$ cat src/rtl/move_queue.sv
// move_queue: circular FIFO of 2-bit move-direction codes.
//
// Each cycle at most one of the four move-event pulses is accepted. The
// priority is in1 > in2 > in3 > in4. The accepted event is stored as its
// direction code (in1=00, in2=01, in3=10, in4=11). Any other events that
// arrive in the same cycle are dropped.
//
// Handshake: valid/ready. The head entry transfers on any rising edge where
// valid=1 and ready=1. While valid=1 and ready=0, dir holds its value.
// ready has no effect while valid=0.
//
// Ports:
//   clk        rising-edge clock
//   reset      synchronous, active-high
//   in1..in4   move-event pulses; a level held high counts once per cycle
//   ready      consumer takes the head entry
//   valid      queue holds at least one entry
//   dir        direction code of the head entry (2'b00 while empty)
//   count      number of occupied entries, 0..DEPTH
//   full       count == DEPTH
//   overflow   registered one-cycle pulse: an event was discarded
module move_queue #(
  parameter int DEPTH = 4
) (
  input  logic                     clk,
  input  logic                     reset,
  input  logic                     in1,
  input  logic                     in2,
  input  logic                     in3,
  input  logic                     in4,
  input  logic                     ready,
  output logic                     valid,
  output logic [1:0]               dir,
  output logic [$clog2(DEPTH):0]   count,
  output logic                     full,
  output logic                     overflow
);

  localparam int AW = $clog2(DEPTH);
  localparam int CW = AW + 1;

  logic [1:0]    mem [DEPTH];
  logic [AW-1:0] wr_ptr;
  logic [AW-1:0] rd_ptr;
  logic [CW-1:0] cnt;
  logic          ovf_q;

  logic          any_ev;
  logic          multi_ev;
  logic [1:0]    code;
  logic          is_full;
  logic          push;
  logic          pop;
  logic          drop;

  // Select one event by priority and detect whether others were lost.
  always_comb begin
    code     = 2'b11;
    any_ev   = in1 | in2 | in3 | in4;
    multi_ev = (in1 & (in2 | in3 | in4)) | (in2 & (in3 | in4)) | (in3 & in4);
    if (in1)      code = 2'b00;
    else if (in2) code = 2'b01;
    else if (in3) code = 2'b10;
  end

  assign is_full = (cnt == CW'(DEPTH));
  assign pop     = valid & ready;
  // When the queue is full, a pop in the same cycle frees a slot for the push.
  assign push    = any_ev & (~is_full | pop);
  assign drop    = any_ev & is_full & ~pop;

  always_ff @(posedge clk) begin
    if (reset) begin
      wr_ptr <= '0;
      rd_ptr <= '0;
      cnt    <= '0;
      ovf_q  <= 1'b0;
    end else begin
      // The pointers are AW bits wide and DEPTH is a power of two,
      // so they wrap modulo DEPTH without extra logic.
      if (push) wr_ptr <= wr_ptr + 1'b1;
      if (pop)  rd_ptr <= rd_ptr + 1'b1;
      case ({push, pop})
        2'b10:   cnt <= cnt + 1'b1;
        2'b01:   cnt <= cnt - 1'b1;
        default: cnt <= cnt;
      endcase
      ovf_q <= drop | multi_ev;
    end
  end

  // Entry storage is not reset. An empty queue masks dir, so stale
  // contents are never visible.
  always_ff @(posedge clk) begin
    if (!reset && push) mem[wr_ptr] <= code;
  end

  assign valid    = (cnt != '0);
  assign full     = is_full;
  assign count    = cnt;
  assign overflow = ovf_q;
  assign dir      = valid ? mem[rd_ptr] : 2'b00;

endmodule

$ cat config.mk
export PLATFORM = ihp-sg13g2
export DESIGN_NAME = move_queue
export DESIGN_NICKNAME = d
export VERILOG_FILES = /design/src/rtl/move_queue.sv
export SDC_FILE = /design/constraint.sdc
export NUM_CORES = 1
export LEC_CHECK = 0
export BUFFER_PORTS_ARGS = -buffer_cell sg13g2_buf_2
export CORE_AREA = 25 25 88 91
export DETAILED_ROUTE_END_ITERATION = 8
export DIE_AREA = 0 0 113 116
export PLACE_DENSITY = 0.65
export SETUP_SLACK_MARGIN = 0.2
export SLEW_MARGIN = 40
export SYNTH_ARGS = -nofsm -noshare
export SYNTH_HDL_FRONTEND = slang
export SYNTH_SLANG_ARGS = --single-unit
$ cat constraint.sdc
create_clock -name clk -period 0.9 [get_ports clk]
set_input_delay 0.045 -clock clk [delete_from_list [all_inputs] [get_ports clk]]
set_output_delay 0.045 -clock clk [all_outputs]
set_load 0.01 [all_outputs]
; ---- Word-level counts from Yosys, hierarchy flattened
; Memory sizes are Yosys's and may differ from the RTL's. A register that Yosys moved wholly into a read port is not among the register bits.
; Index checks and enable logic that the tools add are counted.
[classes]
add_sub_neg = 4
eq_ne = 3
reduce_logical = 4
bitwise_logic = 19
muxes = 9
[ops]
columns = op, count
row1 = two-way mux 2 bit, 5
row2 = OR 1 bit, 10
row3 = AND 1 bit, 7
row4 = one-hot mux 3 bit (2 select lines), 1
row5 = adder 2 x 1 -> 2 bit (second input constant), 2
row6 = adder 3 x 1 -> 3 bit (second input constant), 1
row7 = == test 3 bit (second input constant), 1
row8 = two-way mux 1 bit, 3
row9 = nonzero test 3 bit, 1
row10 = subtractor 3 x 1 -> 3 bit (second input constant), 1
row11 = == test 2 x 1 -> 1 bit (second input constant), 1
row12 = == test 2 bit (second input constant), 1
row13 = NOT 1 bit, 2
row14 = nonzero test 2 bit, 1
row15 = logical AND 1 bit, 1
row16 = logical NOT 1 bit, 1
[totals]
register_bits = 8
n_memories = 1
mem_bits_rw = 8
[mem_list]
columns = name, depth, width, read_ports, rd_ports_with_merged_regs, write_ports, line_no
row1 = mem, 4, 2, 1, 1, 1, 42  ; logic [1:0] mem [DEPTH];

; ---- Logic depth before layout (Yosys ltp)
; Gate-level depths: netlist of run 1.
[logic_depth]
ltp_word = 7
ltp_mapped = 5
depth_no_buf = 4

; ---- Worst setup path before layout of run 1
; Ideal clock, no wire load.
[synth_timing]
kind = register -> register
startpoint = register cnt[2] (netlist: count[2])
endpoint = memory mem[0][0]
setup_ps = 122
arrival_time_ps = 818
path_buffers = 0
stages_incl_launch_ff = 5
setup_slack_ps = -41
required_ps = 778
path_cell_list = dfrbpq_1 nor2b_1 a21oi_2 nand3_1 mux2_1
[synth_via]
elab_chain_cells = 7
word_cells_on_any_way = 9
cone_classes = eq/ne: 1 / mux: 2 / bitwise: 4 / reduce/logical: 2
[synth_lines]
columns = element, line_no
row1 = "start, declared", 45  ; logic [CW-1:0] cnt;
row2 = "start signal, assigned", 84  ; 2'b10: cnt <= cnt + 1'b1;
row3 = "start signal, assigned", 85  ; 2'b01: cnt <= cnt - 1'b1;
row4 = "start signal, assigned", 86  ; default: cnt <= cnt;
row5 = nonzero test 3 bit or == test 3 bit (tied branches), "98, 66"
row6 = AND 1 bit or NOT 1 bit (tied branches), "67, 69"
row7 = OR 1 bit (*), 69  ; assign push = any_ev & (~is_full | pop);
row8 = AND 1 bit (*), 69
row9 = logical AND 1 bit (*), 95  ; if (!reset && push) mem[wr_ptr] <= code;
row10 = two-way mux 1 bit (*), 95
row11 = two-way mux 1 bit (implied by the code) (*), 95
row12 = "end, declared", 42
; Every way passes the cells marked *; elsewhere a longest branch is shown, timed or not.

==> run_results.csv, run 1 <==
group,metric,value,unit
status,status,"finished clean",
worst_setup_path,worstPathArrival,0.81,ns
finish,finalNetCount,148,
worst_setup_path,r2r-start,"count[2]",
floorplan,tap_cells,0,
finish,seqCellArea,889,µm²
drt,vias_per_cell,5.64,
sta,hold_viol_final,0,
hold_path,min-delay-start,"reset",
worst_setup_path,r2r_end,"overflow",
sta,setup_viol,0,
drt,drt_wl_total,3460,µm
drt,initialDrtViolationCount,43,
clock_tree,hold_buffers,0,
hold_path,hp-class,"input pin to register",
logic_synthesis,ys_types,26,
finish,diodes,0,
sta,maxSlewViolCount,0,
floorplan,die_h,116,µm
finish,n_fill_cell,221,
clock_tree,h-tree-depth,2,
grt,grt_pass1_wl,5020,µm
logic_synthesis,yosysMostFrequentCell,"dfrbpq_1",
worst_setup_path,path_class,"register to output port",
sta,period_share,0.953,
pwr,vdd_drop_max,4520,µV
finish,multi_input_area,816,µm²
logic_synthesis,syn_area_per_cell,18.9,µm²
floorplan,start_util,0.433,
logic_synthesis,synthCells,92,
pwr,leakage,120,nW
sta,rsz0062_at_grt,"yes",
sta,post-route-min-period,0.857,ns
worst_setup_path,critical_path_required,0.85,ns
grt,grt_pass1_vias,825,
drt,drt_pass1_iterations,4,
grt,grt_max_degree,9,
worst_setup_path,rr_worst_depth,5,
sta,drv_fanout,0,
logic_synthesis,netlist_area,1730,µm²
finish,utilization,0.577,
sta,max_clock_freq,1.17,GHz
drt,vias,801,
floorplan,fp-row-count,17,
placed_design,hpwl,2480,µm
clock_tree,cts_buffer_depth,2,
logic_synthesis,synth.area.top_cells,"dfrbpq_1 51%, mux2_1 9.4%, nand3_1 5.2%",
clock_tree,clock_latency,0.19,ns
floorplan,fp.dieW,113,µm
worst_setup_path,reg2reg_slack,0.06,ns
drt,drtAntennaViolNets,0,
clock_tree,cts_root_buffer,"buf_2",
clock_tree,cts_made_buffers,5,
worst_setup_path,crit_fanout,2,
grt,track_usage,0.0352,
floorplan,dieArea,13100,µm²
floorplan,core-area,4010,µm²
floorplan,num_io_pins,15,
pwr,p_per_area,860,nW/µm²
clock_tree,cts_tree,"built",
finish,syn_to_final_growth,33.5,%
placed_design,gp_congestion,0.491,
grt,grt_overflow,0,
logic_synthesis,yosysWarningCount,1,
sta,fin_skew,0.0112,ns
worst_setup_path,cp-start-kind,"register",
logic_synthesis,ys_seq_area_frac,0.508,
drt,wl_per_cell,24.4,µm
drt,drc_errors,0,
placed_design,io_buffer_count,14,
sta,hold_ws,0.112,ns
clock_tree,path_clk_slew,0.06,ns
hold_path,hold_depth,3,
grt,antenna_found_initial,0,
sta,tightest_slew,0.233,ns
logic_synthesis,synth.top_cell.area_share,0.508,
sta,max_slew_margin,0.907,
flow_run,maxCapViolCount,0,
clock_tree,cts_sinks,18,
logic_synthesis,synthFlopType,"dfrbpq_1",
finish,layout-drive-gt1-share,0.303,
logic_synthesis,yosys-top-cells-count,"18 x dfrbpq_1, 10 x nand3_1, 9 x mux2_1, 9 x nor2_1",
logic_synthesis,ys_seq_elements,18,
worst_setup_path,crit_path_end_kind,"output port",
hold_path,min_to,"wr_ptr[1]",
logic_synthesis,netlist.top_cell.by_area,"dfrbpq_1",
[worst max path at each step]
stage / endpoint / slack, ns / cells past startpoint
2_1_floorplan: mem[3][0] / 0.07 / 5
3_3_place_gp: count[0] / 0.05 / 6
3_5_place_dp: count[0] / 0.02 / 6
4_1_cts: dir[0] / 0.03 / 3
5_1_grt: dir[0] / -0.01 / 3
6_report: dir[0] / 0.04 / 3
[routing by layer]
metal	wire length, µm	part of all wire	up-vias	global-route usage
Metal3	1340	0.39	8	0.0529
Metal5	0	0	-	0
Metal4	37	0.011	0	0
Metal2	2090	0.60	368	0.0918
Metal1	-	-	425	-
[logic make-up after synthesis]
kind of cell / after synthesis / synth area share
buf+inv: 8 / 0.0324
flops: 18 / 0.508
other cells: 1 / 0.00418
mux: 11 / 0.138
compound gates: 9 / 0.0565
xor+xnor: 4 / 0.0335
simple gates: 41 / 0.227
[cell type report]
class / instances / share of cell area
repair buffers: 28 / 0.165
clock buffers: 6 / 0.0227
clock inverters: 2 / 0.00470
tie cells: 18 / 0.0564
multi-input cells: 65 / 0.353
flip-flops and latches: 18 / 0.384
inverters: 5 / 0.0141
[through the flow]
step	instances	area [µm²]	setup WS (ns)	setup TNS (ns)	total power, mW
floorplan	109	1880	0.0671	0	1.53
global placement	128	2030	0.0526	0	1.61
detailed placement	128	2030	0.0172	0	1.63
CTS	140	2140	0.0262	0	1.94
global route	142	2320	-0.0134	-0.0134	2.07
finish	142	2320	0.0427	0	1.99
[cell usage in the layout (no fill, tap or decap), types with 2 or more instances in the layout]
cell type,count
a21oi_1,2
a21oi_2,3
mux2_1,9
nand2_2,2
mux4_1,2
buf_8,2
nor2_1,8
and2_1,3
dfrbpq_2,4
or3_1,2
nand4_1,4
xor2_1,2
inv_1,6
buf_2,23
nor3_1,4
buf_1,6
tiehi,18
dfrbpq_1,14
o21ai_1,2
nand3_1,10
xnor2_1,2
buf_16,3
[worst max-delay path, stage by stage, from the launching register on]
cell and delay (ns):
dfrbpq_2 0.23, mux4_1 0.23, and2_1 0.08, buf_2 0.08
[where the power goes]
part	total [mW]	switching, mW	internal [mW]
clock network	0.309	0.179	0.129
logic	0.349	0.137	0.212
registers	1.33	0.0631	1.27
total	1.99	0.379	1.61
[repair_timing]
item / 4_1_cts / 5_1_grt
endpoints found under the setup margin: 22 / 24
pin swaps: 11 / 8
setup buffers: 4 / 2
gates resized for setup: 7 / 16
(Power assumes the default switching activity.)
==> run 2, diff against run 1 <==
PLACE_DENSITY = 0.63   (was 0.65)
clock period = 1.05 ns   (was 0.9 ns; I/O delays follow)
==> run 2 against run 1 <==
Non-clock buffer count decreased by 4. Total power down 18%. Sequential share of layout area increased by 3.2 points. Register-to-register slack better by 0.13 ns. Final area down 7.6%. Critical path depth grew 1. Sequential power shrank 15%. Clock skew is 0.0044 ns lower. Largest cell class unchanged. Highest routed layer unchanged.
==> run_results.csv, run 2 (synthesis results as in run 1) <==
group,metric,value,unit
hold_path,hold_depth,3,
sta,maxSlewViolCount,0,
hold_path,min_to,"wr_ptr[1]",
worst_setup_path,slowest_delay,0.20,ns
worst_setup_path,timing.critical_path.buf_inv,0,
drt,vias_per_cell,5.28,
grt,use_metal4,0,
sta,period_share,0.820,
drt,drtAntennaViolNets,0,
worst_setup_path,reg2reg_slack,0.19,ns
sta,worst_slack,0.189,ns
floorplan,die_h,116,µm
sta,rsz0062_at_grt,"yes",
worst_setup_path,cp_top_family,"simple AND/OR/NAND/NOR gates",
placed_design,io_buffer_count,14,
worst_setup_path,path_cells,"nor2b_2 > a21oi_2 > nand3_1 > mux2_1",
placed_design,dp_slack,0.0845,ns
finish,diodes,0,
clock_tree,clock_latency,0.19,ns
grt,use_metal2,0.0861,
worst_setup_path,crit_start,"count[2]",
clock_tree,path_clk_slew,0.06,ns
pwr,p_per_area,767,nW/µm²
clock_tree,cts_tree,"built",
worst_setup_path,critical_path_required,1.12,ns
clock_tree,cts_root_buffer,"buf_2",
placed_design,placed_cells,125,
worst_setup_path,cp-start-kind,"register",
worst_setup_path,r2r_end,"mem[2][1]",
placed_design,gp_congestion,0.487,
drt,drt_wl_total,2880,µm
grt,track_usage,0.0350,
drt,initialDrtViolationCount,53,
grt,grt_pass1_wl,4800,µm
status,status,"finished clean",
worst_setup_path,rr_worst_depth,4,
flow_run,maxCapViolCount,0,
grt,grt_most_used_layer,"Metal2",
finish,layout_commonest_cell,"buf_2",
grt,grtUsagemetal3,0.0566,
finish,finalNetCount,144,
drt,drt_pass1_iterations,2,
sta,hold_ws,0.133,ns
finish,layout_common_cells,"22 x buf_2, 18 x tiehi, 14 x dfrbpq_1",
sta,hold_viol_final,0,
drt,vias,728,
floorplan,tap_cells,0,
placed_design,placed_area,2000,µm²
sta,tightest_slew,0.303,ns
drt,drc_errors,0,
grt,grt_max_degree,9,
grt,grt_overflow,0,
clock_tree,cts_sinks,18,
floorplan,fp-row-count,17,
sta,fin_skew,0.00681,ns
finish,utilization,0.533,
hold_path,min-delay-start,"reset",
placed_design,hpwl,2250,µm
floorplan,fp.dieW,113,µm
clock_tree,h-tree-depth,2,
sta,max_slew_margin,0.879,
finish,syn_to_final_growth,23.3,%
floorplan,start_util,0.433,
pwr,power,1.64,mW
pwr,vdd_drop_max,3120,µV
drt,wl_per_cell,20.9,µm
worst_setup_path,worstPathArrival,0.93,ns
grt,grt_pass1_vias,761,
hold_path,hp-class,"input pin to register",
floorplan,num_io_pins,15,
floorplan,core-area,4010,µm²
worst_setup_path,r2r-start,"count[2]",
sta,setup_viol,0,
finish,final_cells,138,
finish,layout-drive-gt1-share,0.261,
grt,antenna_found_initial,0,
worst_setup_path,crit_path_end_kind,"register",
worst_setup_path,path_class,"register to register",
finish,fin_area,2140,µm²
clock_tree,cts_buffer_depth,2,
worst_setup_path,cpMaxStageDelayCell,"dfrbpq_2",
clock_tree,cts_made_buffers,5,
sta,post-route-min-period,0.861,ns
sta,final.setup.tns,0,ns
sta,drv_fanout,0,
floorplan,dieArea,13100,µm²
worst_setup_path,crit_fanout,6,
pwr,leakage,123,nW
sta,max_clock_freq,1.16,GHz
## run 2: changes by cell type in the layout (fill, tap and decap cells not counted), sizes merged
cell | before | now
buf | 34 | 29
dlygate4sd3 | 0 | 1
## run 2: how the worst max path moves through the flow
stage,slack (ns),depth (start not counted),to
finish,0.19,4,mem[2][1]
global route,0.12,4,mem[2][1]
CTS,0.18,4,mem[2][1]
detailed placement,0.08,5,mem[2][1]
global placement,0.10,5,count[1]
floorplan,0.21,5,mem[3][0]
## run 2: final cells by class
type	count	area (µm²)
multi-input cells	65	806
clock inverters	2	10.9
clock buffers	6	52.6
flip-flops and latches	18	889
fillers	245	1870
inverters	5	29.0
tie cells	18	131
repair buffers	24	221
## run 2: repair_timing
action                                  4_1_cts  5_1_grt
hold buffers                                  1        0
endpoints found under the setup margin       12       19
setup buffers                                 3        1
pin swaps                                     1        6
gates resized for setup                       1        8
endpoints found under the hold margin         1        0
## run 2: report_power, final
group          internal (mW)  total, mW  switching, mW
logic                  0.138      0.238          0.101
clock network          0.111      0.268          0.157
registers               1.09       1.13         0.0472
## run 2: routing by layer
metal	wire [µm]	vias up
Metal4	34	0
Metal2	1560	309
Metal3	1290	4
Metal1	-	415
Metal5	0	-
## run 2: worst min-delay path, stage by stage
cell and delay [ns]:
buf_2 0.07, nor2_1 0.05, mux2_1 0.12
==> run 3, diff against run 2 <==
clock period = 0.9 ns   (was 1.05 ns; I/O delays follow)
==> run 3 against run 2 <==
Global-route usage is the same. Largest power group unchanged. Critical path type is now register to output port. Flip-flop and latch count is the same. Critical path depth grew 1. Clock-buffer cell count unchanged. Final area rose by 11%. Sequential share of layout area fell by 4.3 points. Register-to-register slack lost 0.17 ns. First-iteration DRC count fell by 15%. Setup slack got worse by 0.17 ns.
==> run_results.csv, run 3 (synthesis results as in run 1) <==
group,metric,value,unit
worst_setup_path,reg2reg_slack,0.02,ns
worst_setup_path,worstPathArrival,0.84,ns
sta,max_slew_margin,0.925,
drt,initialDrtViolationCount,45,
grt,grt_max_degree,9,
pwr,power,1.98,mW
drt,vias_per_cell,5.34,
grt,track_usage,0.0350,
pwr,p_sw,0.367,mW
drt,wl_per_cell,21.0,µm
finish,layout_common_cells,"24 x buf_2, 18 x tiehi, 15 x dfrbpq_1",
hold_path,min_to,"wr_ptr[1]",
sta,post-route-min-period,0.883,ns
hold_path,hold_depth,3,
grt,grt_pass1_vias,844,
status,status,"finished clean",
sta,max_clock_freq,1.13,GHz
sta,fin_skew,0.00707,ns
pwr,p_per_area,833,nW/µm²
worst_setup_path,crit_fanout,3,
sta,period_share,0.982,
worst_setup_path,cp_top_family,"buffers and inverters",
drt,drtAntennaViolNets,0,
sta,hold_viol_final,0,
clock_tree,cts_root_buffer,"buf_2",
clock_tree,cts_buffer_depth,2,
placed_design,hpwl,2280,µm
clock_tree,path_clk_slew,0.06,ns
clock_tree,clock_latency,0.19,ns
worst_setup_path,critical_path_required,0.85,ns
sta,drv_fanout,0,
drt,drt_pass1_iterations,4,
clock_tree,cts_tree,"built",
worst_setup_path,cpMostUsedCell,"buf_2",
pwr,leakage,116,nW
drt,drc_errors,0,
floorplan,core-area,4010,µm²
pwr,switching_share,0.185,
worst_setup_path,rr_worst_depth,5,
pwr,power.internal,1.61,mW
finish,diodes,0,
sta,setup_viol,0,
worst_setup_path,cpMaxStageDelayCell,"dfrbpq_2",
worst_setup_path,path_cells,"buf_2 > or3_1 > buf_2 > and2_1 > buf_2",
worst_setup_path,r2r_end,"mem[2][0]",
finish,finalNetCount,157,
grt,antenna_found_initial,0,
finish,n_fill_cell,223,
placed_design,io_buffer_count,14,
drt,vias,806,
drt,drt_wl_total,3170,µm
worst_setup_path,path_class,"register to output port",
clock_tree,cts_made_buffers,5,
sta,maxSlewViolCount,0,
finish,syn_to_final_growth,37.1,%
pwr,seqPwrFrac,0.666,
pwr,vdd_drop_max,5280,µV
clock_tree,hold_buffers,0,
floorplan,tap_cells,0,
clock_tree,cts_sinks,18,
grt,grt_overflow,0,
worst_setup_path,r2r-start,"count[0]",
pwr,power_frac_clock,0.156,
floorplan,dieArea,13100,µm²
sta,tightest_slew,0.188,ns
hold_path,min-delay-start,"reset",
worst_setup_path,timing.critical_path.buf_inv,3,
grt,grt_pass1_wl,4990,µm
finish,multi_input_area,827,µm²
floorplan,num_io_pins,15,
worst_setup_path,slowest_delay,0.20,ns
floorplan,fp-row-count,17,
finish,layout-drive-gt1-share,0.311,
placed_design,gp_congestion,0.486,
floorplan,start_util,0.433,
flow_run,maxCapViolCount,0,
finish,layout_commonest_cell,"buf_2",
sta,rsz0062_at_grt,"yes",
sta,hold_ws,0.126,ns
finish,seqCellArea,887,µm²
hold_path,hp-class,"input pin to register",
worst_setup_path,crit_cells,5,
floorplan,die_h,116,µm
worst_setup_path,crit_path_end_kind,"output port",
worst_setup_path,cp-start-kind,"register",
clock_tree,h-tree-depth,2,
pwr,combPwrFrac,0.178,
floorplan,fp.dieW,113,µm
[run 3: changes by cell type in the layout (fill, tap and decap cells not counted), sizes merged]
cell,change
buf,+14
dlygate4sd3,-1
[run 3: layout make-up]
type / instances / share of cell area
sequential: 18 / 0.373
multi-input combinational: 65 / 0.348
timing repair buffer: 37 / 0.183
tie: 18 / 0.0549
clock buffer: 6 / 0.0221
inverter: 5 / 0.0145
clock inverter: 2 / 0.00458
[run 3: what timing repair did]
action                     in CTS  in global routing
resized for setup              12                 11
pin swaps                      11                  5
setup endpoints to repair      23                 24
setup buffers                  10                  2
[run 3: through the flow]
stage / TNS [ns] / utilization / std cells / setup WS (ns) / instance area, µm²
finish: 0 / 0.593 / 151 / 0.0166 / 2380
global route: -0.445 / 0.593 / 151 / -0.0534 / 2380
CTS: -0.0327 / 0.567 / 149 / -0.0177 / 2270
detailed placement: 0 / 0.512 / 131 / 0.0324 / 2050
global placement: 0 / 0.512 / 131 / 0.0419 / 2050
floorplan: 0 / - / 109 / 0.0671 / 1880
[run 3: per-layer routing]
| metal | global-route usage | vias to the layer above | part of all wire | wire length [µm] |
|---|---|---|---|---|
| Metal1 | - | 442 | - | - |
| Metal2 | 0.0872 | 346 | 0.56 | 1790 |
| Metal3 | 0.0557 | 18 | 0.40 | 1280 |
| Metal4 | 0 | 0 | 0.031 | 99 |
| Metal5 | 0 | - | 0 | 0 |
[run 3: worst register-to-register path, delay by kind of cell (launching register included)]
kind            cells  stage delay [ns]
compound gates      1             0.11
mux                 1             0.17
buf+inv             1             0.08
flops               1             0.21
simple gates        2             0.20
[run 3: worst max-delay path by stage]
stage | endpoint | start
2_1_floorplan | mem[3][0] | count[0]
3_3_place_gp | mem[3][0] | count[0]
3_5_place_dp | mem[3][1] | count[0]
4_1_cts | dir[1] | count[0]
5_1_grt | dir[1] | count[0]
6_report | dir[1] | count[0]
[run 3: power by group through the flow]
stage	combinational (mW)	sequential (mW)	clock [mW]
2_1_floorplan	0.203	1.33	0
3_3_place_gp	0.269	1.34	0
3_5_place_dp	0.272	1.34	0
4_1_cts	0.316	1.32	0.320
5_1_grt	0.389	1.33	0.354
6_report	0.353	1.32	0.309
